[src/rtl/dev_bus_arbiter_pkg.sv]
// dev_bus_arbiter_pkg: state encoding, owner constants, request record and winner selection
package dev_bus_arbiter_pkg;
  typedef enum logic [1:0] {IDLE = 2'b00, ACCESS = 2'b01, RESP = 2'b10} state_t;
  localparam logic OWN_M0 = 1'b0;
  localparam logic OWN_M1 = 1'b1;
  typedef struct packed {
    logic [31:2] addr;
    logic [31:0] wdata;
    logic        we;
    logic [3:0]  be;
  } req_t;
  // On a tie the master that did not own the previous access wins, unless fixed priority
  function automatic logic pick_winner(input logic r0, input logic r1, input logic last, input logic fixed);
    return fixed ? (r0 ? OWN_M0 : OWN_M1) : (r0 && r1) ? ~last : (r0 ? OWN_M0 : OWN_M1);
  endfunction
endpackage

[src/rtl/dev_bus_arbiter.sv]
// dev_bus_arbiter: two-master arbiter for the device bus, one single-cycle access per grant
module dev_bus_arbiter
  import dev_bus_arbiter_pkg::*;
#(
  parameter int FIXED_PRI = 0
) (
  input  logic        clk,
  input  logic        rst_n,
  input  logic        m0_req,
  input  logic [31:2] m0_addr,
  input  logic [31:0] m0_wdata,
  input  logic        m0_we,
  input  logic [3:0]  m0_be,
  output logic        m0_ready,
  output logic [31:0] m0_rdata,
  input  logic        m1_req,
  input  logic [31:2] m1_addr,
  input  logic [31:0] m1_wdata,
  input  logic        m1_we,
  input  logic [3:0]  m1_be,
  output logic        m1_ready,
  output logic [31:0] m1_rdata,
  output logic [31:2] bus_addr,
  output logic [31:0] bus_wdata,
  output logic        bus_we,
  output logic [3:0]  bus_be,
  input  logic [31:0] bus_rdata,
  output logic [1:0]  grant
);
  localparam logic FIXED = (FIXED_PRI != 0);
  state_t      state, state_nx;
  logic        owner, owner_nx, last_owner, last_nx, win, other, other_req, handoff;
  req_t        rq, rq_nx, m0_rq, m1_rq;
  logic [31:0] rdata_q, rdata_nx;
  always_ff @(posedge clk or negedge rst_n) begin
    if (!rst_n) begin
      state      <= IDLE;
      owner      <= OWN_M0;
      last_owner <= OWN_M1;
      rq         <= '0;
      rdata_q    <= '0;
    end else begin
      state      <= state_nx;
      owner      <= owner_nx;
      last_owner <= last_nx;
      rq         <= rq_nx;
      rdata_q    <= rdata_nx;
    end
  end
  assign m0_rq     = '{m0_addr, m0_wdata, m0_we, m0_be};
  assign m1_rq     = '{m1_addr, m1_wdata, m1_we, m1_be};
  assign win       = pick_winner(m0_req, m1_req, last_owner, FIXED);
  assign other     = ~owner;
  assign other_req = (owner == OWN_M0) ? m1_req : m0_req;
  // Under fixed priority a still-requesting CPU must not hand the bus to master 1
  assign handoff   = other_req && !(FIXED && owner == OWN_M0 && m0_req);
  always_comb begin
    state_nx = state;
    owner_nx = owner;
    last_nx  = last_owner;
    rq_nx    = rq;
    rdata_nx = rdata_q;
    case (state)
      IDLE: if (m0_req || m1_req) begin
        state_nx = ACCESS;
        owner_nx = win;
        rq_nx    = (win == OWN_M1) ? m1_rq : m0_rq;
      end
      ACCESS: begin
        state_nx = RESP;
        rdata_nx = bus_rdata;
        last_nx  = owner;
      end
      RESP: if (handoff) begin
        state_nx = ACCESS;
        owner_nx = other;
        rq_nx    = (other == OWN_M1) ? m1_rq : m0_rq;
      end else begin
        state_nx = IDLE;
      end
      default: state_nx = IDLE;
    endcase
  end
  assign bus_addr  = (state == ACCESS) ? rq.addr  : '0;
  assign bus_wdata = (state == ACCESS) ? rq.wdata : '0;
  assign bus_we    = (state == ACCESS) && rq.we;
  assign bus_be    = (state == ACCESS) ? rq.be    : '0;
  assign grant     = (state == IDLE) ? 2'b00 : (owner == OWN_M1) ? 2'b10 : 2'b01;
  assign m0_ready  = (state == RESP) && (owner == OWN_M0);
  assign m1_ready  = (state == RESP) && (owner == OWN_M1);
  assign m0_rdata  = m0_ready ? rdata_q : '0;
  assign m1_rdata  = m1_ready ? rdata_q : '0;
endmodule

[config.mk]
export PLATFORM = asap7
export DESIGN_NAME = dev_bus_arbiter
export DESIGN_NICKNAME = d
export VERILOG_FILES = /design/src/rtl/dev_bus_arbiter_pkg.sv /design/src/rtl/dev_bus_arbiter.sv
export SDC_FILE = /design/constraint.sdc
export NUM_CORES = 1
export LEC_CHECK = 0
export ABC_AREA = 0
export BUFFER_PORTS_ARGS = -buffer_cell BUFx2_ASAP7_75t_R
export CORE_AREA = 1 1 15.7 15.9
export CORNER = WC
export DETAILED_ROUTE_END_ITERATION = 10
export DIE_AREA = 0 0 16.7 16.9
export PLACE_DENSITY = 0.88
export SYNTH_ARGS = -nofsm -noshare
export SYNTH_HDL_FRONTEND = slang
export SYNTH_SLANG_ARGS = --single-unit
[constraint.sdc]
# times in ps, capacitances in fF
create_clock -name clk -period 940 [get_ports clk]
set_clock_uncertainty 15 [all_clocks]
set_input_delay 94 -clock clk [delete_from_list [all_inputs] [get_ports clk]]
set_output_delay 94 -clock clk [all_outputs]
set_load 5 [all_outputs]
* Word level (Yosys, flattened, before mapping)
Cells that the tools add are included.
** Storage, ports and cells
- Register bits after elaboration :: 103
- Input port bits :: 170
- Word-level logic and storage cells :: 43
** Cells by class
- Eq/ne operators :: 4
- Multiplexer cells :: 21
- Bitwise gates (word level) :: 2
- Reduce and logical (&&, ||, !) cells :: 8
** Operators by type and width (number)
- two-way mux 67 bit :: 4
- case mux 67 bit (2 select lines) :: 1
- two-way mux 32 bit :: 3
- two-way mux 30 bit :: 1
- two-way mux 1 bit :: 6
- two-way mux 2 bit :: 3
- case mux 2 bit (3 select lines) :: 1
- logical AND 1 bit :: 4
- two-way mux 4 bit :: 1
- inequality test 2 bit, second input constant :: 2
- AND reduction 3 bit :: 1
- equality test 2 x 1 -> 1 bit, second input constant :: 1
- equality test 2 bit, second input constant :: 1
- logical NOT 2 bit :: 1
- inverter 1 bit :: 2
- case mux 1 bit (2 select lines) :: 1
- nonzero test 2 bit :: 1
- logical OR 1 bit :: 1

* Logic depth before layout (Yosys ltp)
Gate-level depths: netlist (run 1).
- Depth in word-level cells :: 5
- Gate-level depth with buffers :: 7

* Worst setup path after synthesis (run 1)
Ideal clock, no wire load.
- Path kind :: reg2out
- Start point :: reg owner
- End point :: out m1_rdata[10]
- Data arrival time :: 356.3 ps
- Required time :: 831.0 ps
- Setup slack :: 474.7 ps
- Stages on the path, launching flop included :: 7
- Cell sequence :: DFFASRHQNx1 BUFx6f BUFx2 OR3x1 BUFx3 BUFx3 NOR2x1
** Between the ends
- Longest elaborated chain between the ends :: 2
** RTL lines
- start, declared :: line dev_bus_arbiter.sv:32 : logic owner, owner_nx, last_owner, last_nx, win, other, other_req, handoff;
- start signal, assigned :: line dev_bus_arbiter.sv:44 : owner <= owner_nx;
- logical AND 1 bit :: line dev_bus_arbiter.sv:90 : assign m1_ready = (state == RESP) && (owner == OWN_M1);
- two-way mux 32 bit :: line dev_bus_arbiter.sv:92 : assign m1_rdata = m1_ready ? rdata_q : '0;
- end, declared :: line dev_bus_arbiter.sv:22 : output logic [31:0] m1_rdata,
Every way passes these cells.

* Worst setup path after layout (run 1)
- Start point :: reg state[0]
- End point :: out m1_rdata[25]
** Between the ends
- Longest elaborated chain between the ends :: 3
** RTL lines
- start, declared :: line dev_bus_arbiter.sv:31 : state_t state, state_nx;
- start signal, assigned :: line dev_bus_arbiter.sv:43 : state <= state_nx;
- equality test 2 bit :: line dev_bus_arbiter.sv:90
- logical AND 1 bit :: line dev_bus_arbiter.sv:90
- two-way mux 32 bit :: line dev_bus_arbiter.sv:92
Every way passes these cells.

==> results of run 1 <==
where the power goes:
group          internal (mW)  switching, mW
sequential             0.183         0.0349
combinational          0.238          0.341
clock                 0.0188         0.0402
cells by family (layout without fill, tap and decap cells):
kind of cell	after synthesis	count (layout)	share of synthesized area, %
compound gates	379	379	39.2
other cells	1	103	0.0356
buf+inv	200	445	11.4
simple gates	237	237	17.7
flops	103	103	31.7
worst max-delay path, cell delays in order (launching register included):
cell and delay, ps:
DFFASRHQNx1 147, INVx11 61, OR3x1 108, BUFx2 137, NOR2x1 46, BUFx2 54
worst min path at each step:
stage / startpoint / end / slack (ps) / cells past startpoint
6_report: m1_req / owner$_DFFE_PN0P_ / 11 / 2
5_1_grt: m1_req / owner$_DFFE_PN0P_ / 4 / 2
3_3_place_gp: rq[43]$_DFFE_PN0P_ / rq[43]$_DFFE_PN0P_ / 105 / 3
2_1_floorplan: rst_n / last_owner$_DFFE_PN1P_ / 36 / 0
4_1_cts: bus_rdata[31] / rdata_q[31]$_DFFE_PN0P_ / 0.8 / 2
3_5_place_dp: rq[34]$_DFFE_PN0P_ / rq[34]$_DFFE_PN0P_ / 105 / 3
cell usage after synthesis (all sizes together):
library cell,n
OA21,139
BUF,125
DFFASRHQN,103
AO21,102
NOR2,96
INV,75
AO221,68
AND3,67
AND4,67
OA31,67
AND2,3
OR3,3
AO211,1
AO22,1
AOI21,1
NAND2,1
TIEHI,1
metrics by stage:
stage	hold slack (ps)	area, um2
after global routing	3.77	148
final	11.2	148
after global placement	105	144
after floorplan	36.2	127
after detailed placement	105	144
after CTS	0.843	148
metal layers:
layer	global-route usage, %	part of all wire [%]
M7	0	0
M6	0	0
M5	5.19	5.8
M4	3.49	14
M3	25.4	48
M2	29.7	32
flip-flops by register name, summed over array words and instances, names as in the netlist:
register    cells
last_owner      1
owner           1
rdata_q        32
rq             67
state           2
what timing repair did:
action	in CTS	in global routing
hold buffers	31	1
endpoints found under the hold margin	31	1
setup buffers	0	0
final cells by class:
cell class                      instances  area, um2  area share [%]
Clock inverter                          7       1.08           0.727
Sequential cell                       103       39.0            26.3
Tap cell                              108       3.15            2.12
Timing Repair Buffer                  354       26.2            17.6
Multi-Input combinational cell        616       69.9            47.1
Inverter                               75       3.53            2.38
Tie cell                              103       4.51            3.04
Clock buffer                            9      0.919           0.619
==> flow_results.org, run 1 <==
** Detailed routing
- After detailed routing, the average wire length per cell comes to 2.27 um.
- Routed wire length on M3 :: 1490 um
- The detailed router put a total of 1010 um of wire on M2.
- In the detailed route, the total length drawn on M4 is 439 um.
- The detailed router finished its first iteration with 510 violations.
- Before antenna repair, the detailed router went through 4 iterations.
- Via density per instance :: 7.78
- Vias :: 10691
- The detail route stage leaves a number of antenna-violating nets equal to 0.
- Number of remaining DRC errors :: 0
- The final layout contains routed wiring with a total length of 3120 um.

** Worst setup path
- Destination of the worst register-to-register timing path :: rq[34]$_DFFE_PN0P_
- Arrival time at the worst endpoint :: 721 ps
- In this run the register-to-register setup slack is 233 ps.
- Setup crit start :: state[0]$_DFFE_PN0P_
- Data on the critical path is required at its endpoint by 831 ps.
- STA classifies the critical path endpoint as a primary output.
- Critical Path Fanout Max :: 100
- The startpoint identified for the worst register-to-register timing path is state[0]$_DFFE_PN0P_.
- The setup path with the least slack is of type reg2out.
- Worst r2r path cells :: 5
- Startpoint type of the worst setup path :: register
- Worst setup path endpoint :: m1_rdata[25]

** Clock network
- The H-tree was split into 3 levels.
- PostCTS Resize Cnt :: 0
- Total clock sinks :: 103
- TritonCTS built the clock tree.
- Clock-pin slew was measured on the worst setup and hold paths at 50 ps.
- Max Buffers Root-to-Sink :: 2
- At the later pin of the worst-skew pair, clock insertion delay measures 100 ps.
- Cell at the root of the clock tree :: BUFx4
- In this run, CTS created clock tree buffers numbering 9.

** Synthesis
- Of all cell types, the one taking the most synthesized area is DFFASRHQNx1.
- Synth Register Bits :: 103
- Number of warnings printed during yosys synthesis :: 1
- For this run, the register share of the synthesized area comes to 31.7%.
- The synthesized netlist contains 24 unique library cells.
- The mapped netlist covers 123 um2.
- Cell types occupying the most area after synthesis :: DFFASRHQNx1 (32%), OA31x2 (12%), OA21x2 (12%)
- Synthesized area per cell :: 0.134 um2
- Post-synthesis cell count :: 920
- Area share of the leading cell type in the synthesized netlist :: 31.7%

** STA
- Setup violations remaining at the end of the flow were counted as 0.
- Final period demand of the worst path :: 830 ps
- Final Hold Fails :: 0
- Setup repair after global routing left no endpoint under its margin.
- Headroom to the max-slew limit came out at 10.9%.
- The final number of max-transition violations is 0.
- For the pin with the worst max-slew slack, the measured transition is 285 ps.
- Timing would allow up to 1200 MHz.
- Share of the cycle needed by the critical path after routing :: 88.3%
- Worst-case setup margin in the final layout :: 110 ps
- Sum of negative setup slack :: 0 ps

** Placement
- Count of buffers from port buffering :: 304
- Detailed placement HPWL :: 2110 um
- Number of placed instances with taps included :: 1327
- Routability-driven placement finished with a final weighted congestion of 0.556.
- Place WS :: 258 ps

** Global routing
- The number of global-route vias before repair was 9806.
- Total overflow reported by the global router :: 0
- Across every metal layer, demand over resource in global routing totals 13.0%.
- Global-route wire length before repair :: 4870 um
- Entering global routing, the biggest net connects 108 pins.

** Floorplanning
- The floorplan has 54 rows.
- Core Box Area :: 213 um2
- Die width :: 16.7 um
- From bottom edge to top edge, the die measures 16.9 um.
- The die covers 282 um2.
- Initial Utilization :: 57.7%
- Io pins :: 305

** Layout
- The top cell types in the final layout, fill and taps aside, are BUFx2 (340), OA21x2 (139), DFFASRHQNx1 (103), TIEHIx1 (103), AO21x1 (102).
- In the final layout, the share of cells above drive strength 1 is 46.2%.
- Number of antenna cells inserted :: 0
- Nets :: 1432
- After filler insertion, the fill cell instance count of the layout stands at 1055.
- Excluding fillers, the count of instances in the completed layout stands at 1375.
- Area Overhead vs Synth :: 20.6%
- Core utilization of the finished layout :: 69.5%
- Leaving out fill and tap cells, the most frequent cell in the layout is BUFx2.

** Hold path
- In this run the worst hold path is classified as in2reg.

** Power
- Peak ir drop on the vdd network :: 0.00248 V
- Post-route total power :: 0.858 mW
- Summed over all cells, the static leakage comes to 1470 nW.
- Pwr/cell area :: 5780 mW/mm2

** Flow run
- Number of max-cap violations :: 0

** Run status
- The run finished with clean final reports.
(Power assumes the default switching activity.)
==> run 2, diff against run 1 <==
--- a/config.mk
+++ b/config.mk
@@ -11,2 +11,3 @@
 export CORNER = WC
+export CTS_BUF_LIST = BUFx2_ASAP7_75t_R BUFx4_ASAP7_75t_R BUFx8_ASAP7_75t_R
 export DETAILED_ROUTE_END_ITERATION = 10
--- a/constraint.sdc
+++ b/constraint.sdc
@@ -5,2 +5,2 @@
 set_output_delay 94 -clock clk [all_outputs]
-set_load 5 [all_outputs]
+set_load 10 [all_outputs]
==> flow_results.org, run 2 (synthesis gave the netlist of run 1 again) <==
** STA
- The worst path in the final design needs a cycle of 780 ps, including I/O delays and setup.
- For the pin with the worst max-slew slack, the measured transition is 285 ps.
- The count of final hold-check violations is 0.
- Share of the cycle needed by the critical path after routing :: 83.0%
- Measured against its own limit, the worst slew margin works out to 10.8%.
- Finish-stage setup viols :: 0
- Hold slack :: 4.42 ps
- Worst-case setup margin in the final layout :: 160 ps
- Sum of negative setup slack :: 0 ps
- Highest clock rate :: 1280 MHz
- Count of final max-slew check failures :: 0
- Unrepaired setup endpoints after global routing :: no

** Power
- The design draws 0.938 mW.
- Pwr/cell area :: 6310 mW/mm2
- Summed over all cells, the static leakage comes to 1470 nW.
- Peak ir drop on the vdd network :: 0.00283 V

** Floorplanning
- From bottom edge to top edge, the die measures 16.9 um.
- From left edge to right edge, the die measures 16.7 um.
- Initial Utilization :: 57.7%
- The initialized floorplan defines 54 standard-cell rows.
- Core Box Area :: 213 um2
- Area enclosed by the die boundary :: 282 um2
- Io pins :: 305

** Worst setup path
- CP Cell Sequence :: BUFx6f > OR3x1 > BUFx5 > NOR2x1 > BUFx2
- CP Capture Type :: primary output
- Critical Path Fanout Max :: 107
- CP Class :: reg2out
- STA puts the critical path data required time at 831 ps.
- The number of cells on the worst reg-to-reg path is 5.
- In this run the critical register-to-register path is captured at rq[40]$_DFFE_PN0P_.
- The worst setup path is launched from a register.
- Largest stage delay on the critical path :: 126 ps
- Data on the critical path arrives at its endpoint at 671 ps.
- Setup crit start :: state[1]$_DFFE_PN0P_
- Reg2reg start :: state[0]$_DFFE_PN0P_
- Critical-path cell with the highest stage delay :: OR3x1
- Setup slack on the worst flop-to-flop path :: 227 ps

** Clock network
- In this run, post-CTS repair resized a total of 0 instances.
- Hold repair after CTS inserted 9 buffers.
- Clock tree synthesis inserted a total of 9 buffers.
- TritonCTS clock tree :: built
- # H-tree levels :: 3
- The clock passes through at most 2 buffers.
- Cell at the root of the clock tree :: BUFx4
- Source-to-sink clock delay at the later pin of the worst-skew pair :: 99 ps
- The clock net in this run drives a total of 103 sinks.
- After clock tree synthesis, the clock-pin slew on the worst setup and hold paths is 47 ps.
- Setup repair bufs after CTS :: 0

** Global routing
- Combined global-route utilization of all metal layers :: 12.5%
- Total overflow reported by the global router :: 0
- Pin count of the biggest net entering global routing :: 108
- The number of global-route vias before repair came to 9439.
- The first global-routing pass estimated 4740 um of wire.

** Flow run
- Number of max-cap violations :: 0

** Layout
- Core utilization of the finished layout :: 69.7%
- Area Overhead vs Synth :: 20.8%
- The register with the most flip-flops in the final layout is rq.
- Nets :: 1430
- After routing the design area is 149 um2.
- The library cell used most frequently in the layout, excluding fill and tap cells, is BUFx2.
- Max reg flops :: 67
- Number of antenna cells inserted :: 0
- Commonest cells after routing, fill and taps aside :: BUFx2 (338), OA21x2 (139), DFFASRHQNx1 (103), TIEHIx1 (103), AO21x1 (102)
- Fraction of final layout cells sized beyond drive strength 1 :: 46.1%
- Largest registers ranked by flip-flop count :: rq: 67 flops, rdata_q: 32 flops, state: 2 flops
- Non-filler instance count after layout :: 1373

** Placement
- Routability-driven placement finished with a final weighted congestion of 0.561.
- Place WS :: 256 ps
- Input and output buffers added on the ports amount to 304.
- The number of placed instances, taps included, is 1327.
- Once detailed placement completed, the half-perimeter wirelength came to 2080 um.
- In this run the cell area measured after placement is 144 um2.

** Detailed routing
- Once detail routing completed, the nets flagged for antenna violations numbered 0.
- In this run, the number of DRC markers left after iteration 0 of detailed routing was 391.
- The first TritonRoute pass finished after 4 iterations.
- After detailed routing, the total wire length is 3080 um.
- Vias :: 10546
- Using the TritonRoute via totals, the vias-per-cell ratio works out to 7.68.
- Final routed wire length divided by cell count :: 2.24 um
- In the routed design, unresolved DRC markers number 0.

** Hold path
- The worst hold path was traced through 2 stages.
- Worst Hold End :: rdata_q[9]$_DFFE_PN0P_
- Worst min path class :: in2reg
- The worst hold path begins at bus_rdata[9].

** Run status
- The run finished with clean final reports.
-- run 2: layer usage --
metal | wire, um | track usage [%] | part of all wire (%)
M7 | 0 | 0 | 0
M4 | 399 | 3.39 | 13
M5 | 179 | 4.60 | 5.8
M3 | 1480 | 24.6 | 48
M2 | 1030 | 28.9 | 33
M6 | 0 | 0 | 0
-- run 2: critical path: cells and delay by family (launching register included) --
family | cells | cell delay, ps
AND/OR/NAND/NOR | 2 | 157
buffers and inverters | 3 | 265
flip-flops | 1 | 120
-- run 2: worst max-delay path by stage --
stage | endpoint | depth (start not counted)
detailed placement | rq[40]$_DFFE_PN0P_ | 5
finish | m0_rdata[29] | 5
floorplan | m1_rdata[10] | 6
global placement | rq[33]$_DFFE_PN0P_ | 5
CTS | m0_rdata[23] | 5
global route | m0_rdata[29] | 5
-- run 2: layout make-up --
type / count / area (um2)
Inverter: 75 / 3.53
Tie cell: 103 / 4.51
Clock buffer: 10 / 1.09
Fill cell: 1087 / 64.7
Sequential cell: 103 / 39.0
Tap cell: 108 / 3.15
Multi-Input combinational cell: 616 / 69.9
Clock inverter: 6 / 1.25
Timing Repair Buffer: 352 / 26.1
-- run 2: report_power, final --
part	switching [mW]	total, mW	internal (mW)	leakage, nW
registers	0.0329	0.216	0.183	259
clock network	0.0370	0.0569	0.0199	28.3
logic	0.426	0.665	0.238	1180
total	0.495	0.938	0.441	1470
==> run 3, diff against run 2 <==
ABC_AREA = 1   (was 0)
CORE_AREA = 1 1 17 17.2   (was 1 1 15.7 15.9)
DIE_AREA = 0 0 18 18.2   (was 0 0 16.7 16.9)
PLACE_DENSITY = 0.84   (was 0.88)
clock period = 770 ps   (was 940 ps; I/O delays follow)
==> flow_results.org, run 3 <==
** Worst setup path
- Traced cell by cell, the critical path runs through INVx3 > NOR2x2 > NAND2x2 > BUFx3 > NOR2x1 > BUFx2.
- In this run the worst setup path begins at state[0]$_DFFE_PN0P_.
- The worst register-to-register path begins at state[1]$_DFFE_PN0P_.
- STA classifies the critical path endpoint as a primary output.
- Destination of the worst register-to-register timing path :: owner$_DFFE_PN0P_
- Required time at the worst-slack endpoint :: 678 ps
- Worst r2r path cells :: 7
- Worst setup path endpoint :: m0_rdata[19]
- The slowest stage of the critical path belongs to the cell DFFASRHQNx1.
- The worst setup path is of the reg2out kind.
- STA classifies the critical path startpoint as a register.
- Setup slack on the worst flop-to-flop path :: 156 ps
- At the worst endpoint, the arrival time is 649 ps.
- Largest stage delay on the critical path :: 139 ps
- Of all nets on the critical path, the largest fanout is 34.

** Hold path
- The path class of the tightest hold or removal check is in2reg.

** STA
- After layout, the minimum clock period comes to 741 ps.
- Share of the cycle needed by the critical path after routing :: 96.3%
- Hold slack :: 4.64 ps
- Measured against its own limit, the worst slew margin works out to -1.39%.
- Unrepaired setup endpoints after global routing :: no
- Final Hold Fails :: 0
- Derived from the worst setup path, the maximum achievable clock frequency is 1350 MHz.
- For the pin with the worst max-slew slack, the measured transition is 324 ps.
- Setup violations remaining at the end of the flow were counted as 0.
- Adding up every negative setup slack in the final design gives 0 ps.
- The final number of max-transition violations is 14.
- Worst-case setup margin in the final layout :: 28.7 ps

** Layout
- The register with the most flip-flops in the final layout is rq.
- The final layout contains 1683 nets.
- Commonest cells after routing, fill and taps aside :: BUFx2 (349), NAND2x1 (204), OAI21x1 (203)
- Relative to the synthesized area, the layout overhead comes to 20.3%.
- The filler cells instantiated in the layout total 1333.
- Max reg flops :: 67
- Number of antenna cells inserted :: 0
- The library cell used most frequently in the layout, excluding fill and tap cells, is BUFx2.
- Cells with a size suffix above 1 make up 26.1% of the layout.
- The largest registers in the layout are rq: 67 flops, rdata_q: 32 flops, state: 2 flops.

** Clock network
- Total clock sinks :: 103
- CTS built an H-tree with a depth of 3.
- TritonCTS clock tree :: built
- Clock edge transition at the registers on the reported setup and hold paths :: 55 ps
- Setup repair bufs after CTS :: 0
- The clock passes through at most 2 buffers.
- For the worst-skew pair, the clock arrives at the later sink with an insertion delay of 102 ps.
- CTS Buf Count :: 9
- The tree is rooted in a BUFx4.

** Global routing
- Summed over all layers, the global routing overflow is 0.
- Global-route wire length before repair :: 5540 um
- Across every metal layer, demand over resource in global routing totals 13.0%.
- Number of global-route vias before repair :: 11153
- Entering global routing, the biggest net connects 70 pins.

** Power
- Peak ir drop on the vdd network :: 0.00342 V
- Post-route total power :: 1.11 mW
- Leakage component of the power :: 1610 nW
- For this design the ratio of total power to cell area is 6590 mW/mm2.

** Synthesis
- For this run, asynchronously set or reset flops after synthesis account for 100%.
- Of the synthesized area, sequential elements account for 27.8%.
- In the post-synthesis netlist, the biggest area contributors are DFFASRHQNx1 (28%), OAI21x1 (17%), NAND2x1 (13%).
- Synthesized area per cell :: 0.122 um2
- Synth Register Bits :: 103
- Unique cell type count in the Yosys netlist :: 19
- Area share of the leading cell type in the synthesized netlist :: 27.8%
- Post-synthesis cell count :: 1148
- The most used flip-flop cell after synthesis is DFFASRHQNx1.
- For this run, the number of Yosys warnings is 1.
- After synthesis, the most frequently instantiated cells are NAND2x1 (204), OAI21x1 (203), AOI21x1 (137), DFFASRHQNx1 (103).
- Syn Std Cell Area :: 140 um2
- The synthesized design spends more area on one cell type than any other, namely DFFASRHQNx1.
- In the post-synthesis netlist, the cell with the most instances is NAND2x1.

** Detailed routing
- Once detail routing completed, the nets flagged for antenna violations numbered 0.
- Using the TritonRoute via totals, the vias-per-cell ratio works out to 7.28.
- Routed wire length on M3 :: 1730 um
- The first routing iteration left 191 violations.
- In the detailed route, the total length drawn on M4 is 498 um.
- After detailed routing, the total wire length is 3560 um.
- For this block, wires on M2 add up to 1150 um.
- Vias :: 11914
- Dividing the detail-routed wire length by the instance count gives 2.18 um.
- The pre-antenna-repair detailed-routing pass consisted of 4 iterations.
- For this run, design rule violations remaining after detail routing come to 0.

** Floorplanning
- From left edge to right edge, the die measures 18 um.
- Initial Utilization :: 55.3%
- Number of rows created at floorplan :: 59
- Core Box Area :: 254 um2
- Overall die height :: 18.2 um
- Io pins :: 305
- Area enclosed by the die boundary :: 328 um2

** Placement
- Global placement routability congestion :: 0.552
- Detailed placement HPWL :: 2460 um
- Count of buffers from port buffering :: 304
- Place WS :: 158 ps

** Run status
- Violations in the final reports :: max-slew violations
- Outcome :: finished, violations left

** Flow run
- Number of max-cap violations :: 0
-- run 3: worst max-delay path: cells and delay by family (launching register included) --
kind | cells | cell delay [ps]
buf+inv | 3 | 249
simple gates | 3 | 146
flops | 1 | 139
-- run 3: per-stage QoR --
stage	instances	util [%]	area [um2]
floorplan	1250	-	145
global placement	1580	64.6	164
detailed placement	1580	64.6	164
CTS	1629	66.3	168
global route	1636	66.5	169
finish	1636	66.5	169
-- run 3: timing repair --
| item | in CTS | in global routing |
|---|---|---|
| hold buffers | 33 | 7 |
| gates resized for setup | 0 | 0 |
| endpoints found under the hold margin | 84 | 7 |
-- run 3: area by class of cell --
class / count / area, um2 / share of cell area, %
clock buffers: 9 / 0.919 / 0.544
well taps: 118 / 3.44 / 2.04
clock inverters: 7 / 1.21 / 0.717
flip-flops and latches: 103 / 39.0 / 23.1
repair buffers: 366 / 27.6 / 16.3
multi-input cells: 825 / 87.4 / 51.8
inverters: 105 / 4.78 / 2.83
tie cells: 103 / 4.51 / 2.67
-- run 3: cells by family (layout without fill, tap and decap cells) --
family / count (synthesis) / count (layout) / share of synthesized area (%)
and+or+nand+nor: 450 / 450 / 31.7
AOI/OAI and AO/OA: 375 / 375 / 30.5
buffers and inverters: 219 / 487 / 9.90
DFF: 103 / 103 / 27.8
other: 1 / 103 / 0.0312
-- run 3: layer usage --
metal | part of all wire [%] | global-route usage, %
M4 | 14 | 4.24
M2 | 32 | 29.1
M3 | 49 | 26.4
M6 | 0 | 0
M7 | 0 | 0
M5 | 5.2 | 3.82
-- run 3: worst min path at each step --
stage                              end                from  slack, ps  cells after the start
2_1_floorplan   last_owner$_DFFE_PN1P_               rst_n         19                      0
3_3_place_gp        rq[46]$_DFFE_PN0P_  rq[46]$_DFFE_PN0P_         79                      3
6_report       rdata_q[18]$_DFFE_PN0P_       bus_rdata[18]          5                      3
3_5_place_dp         rq[3]$_DFFE_PN0P_   rq[3]$_DFFE_PN0P_         80                      3
4_1_cts        rdata_q[20]$_DFFE_PN0P_       bus_rdata[20]          3                      3
5_1_grt         rdata_q[1]$_DFFE_PN0P_        bus_rdata[1]       0.05                      3
-- run 3: power breakdown --
part | total [mW] | switching [mW] | internal [mW]
combinational | 0.791 | 0.558 | 0.232
clock | 0.0712 | 0.0490 | 0.0222
sequential | 0.251 | 0.0387 | 0.212
total | 1.11 | 0.645 | 0.466
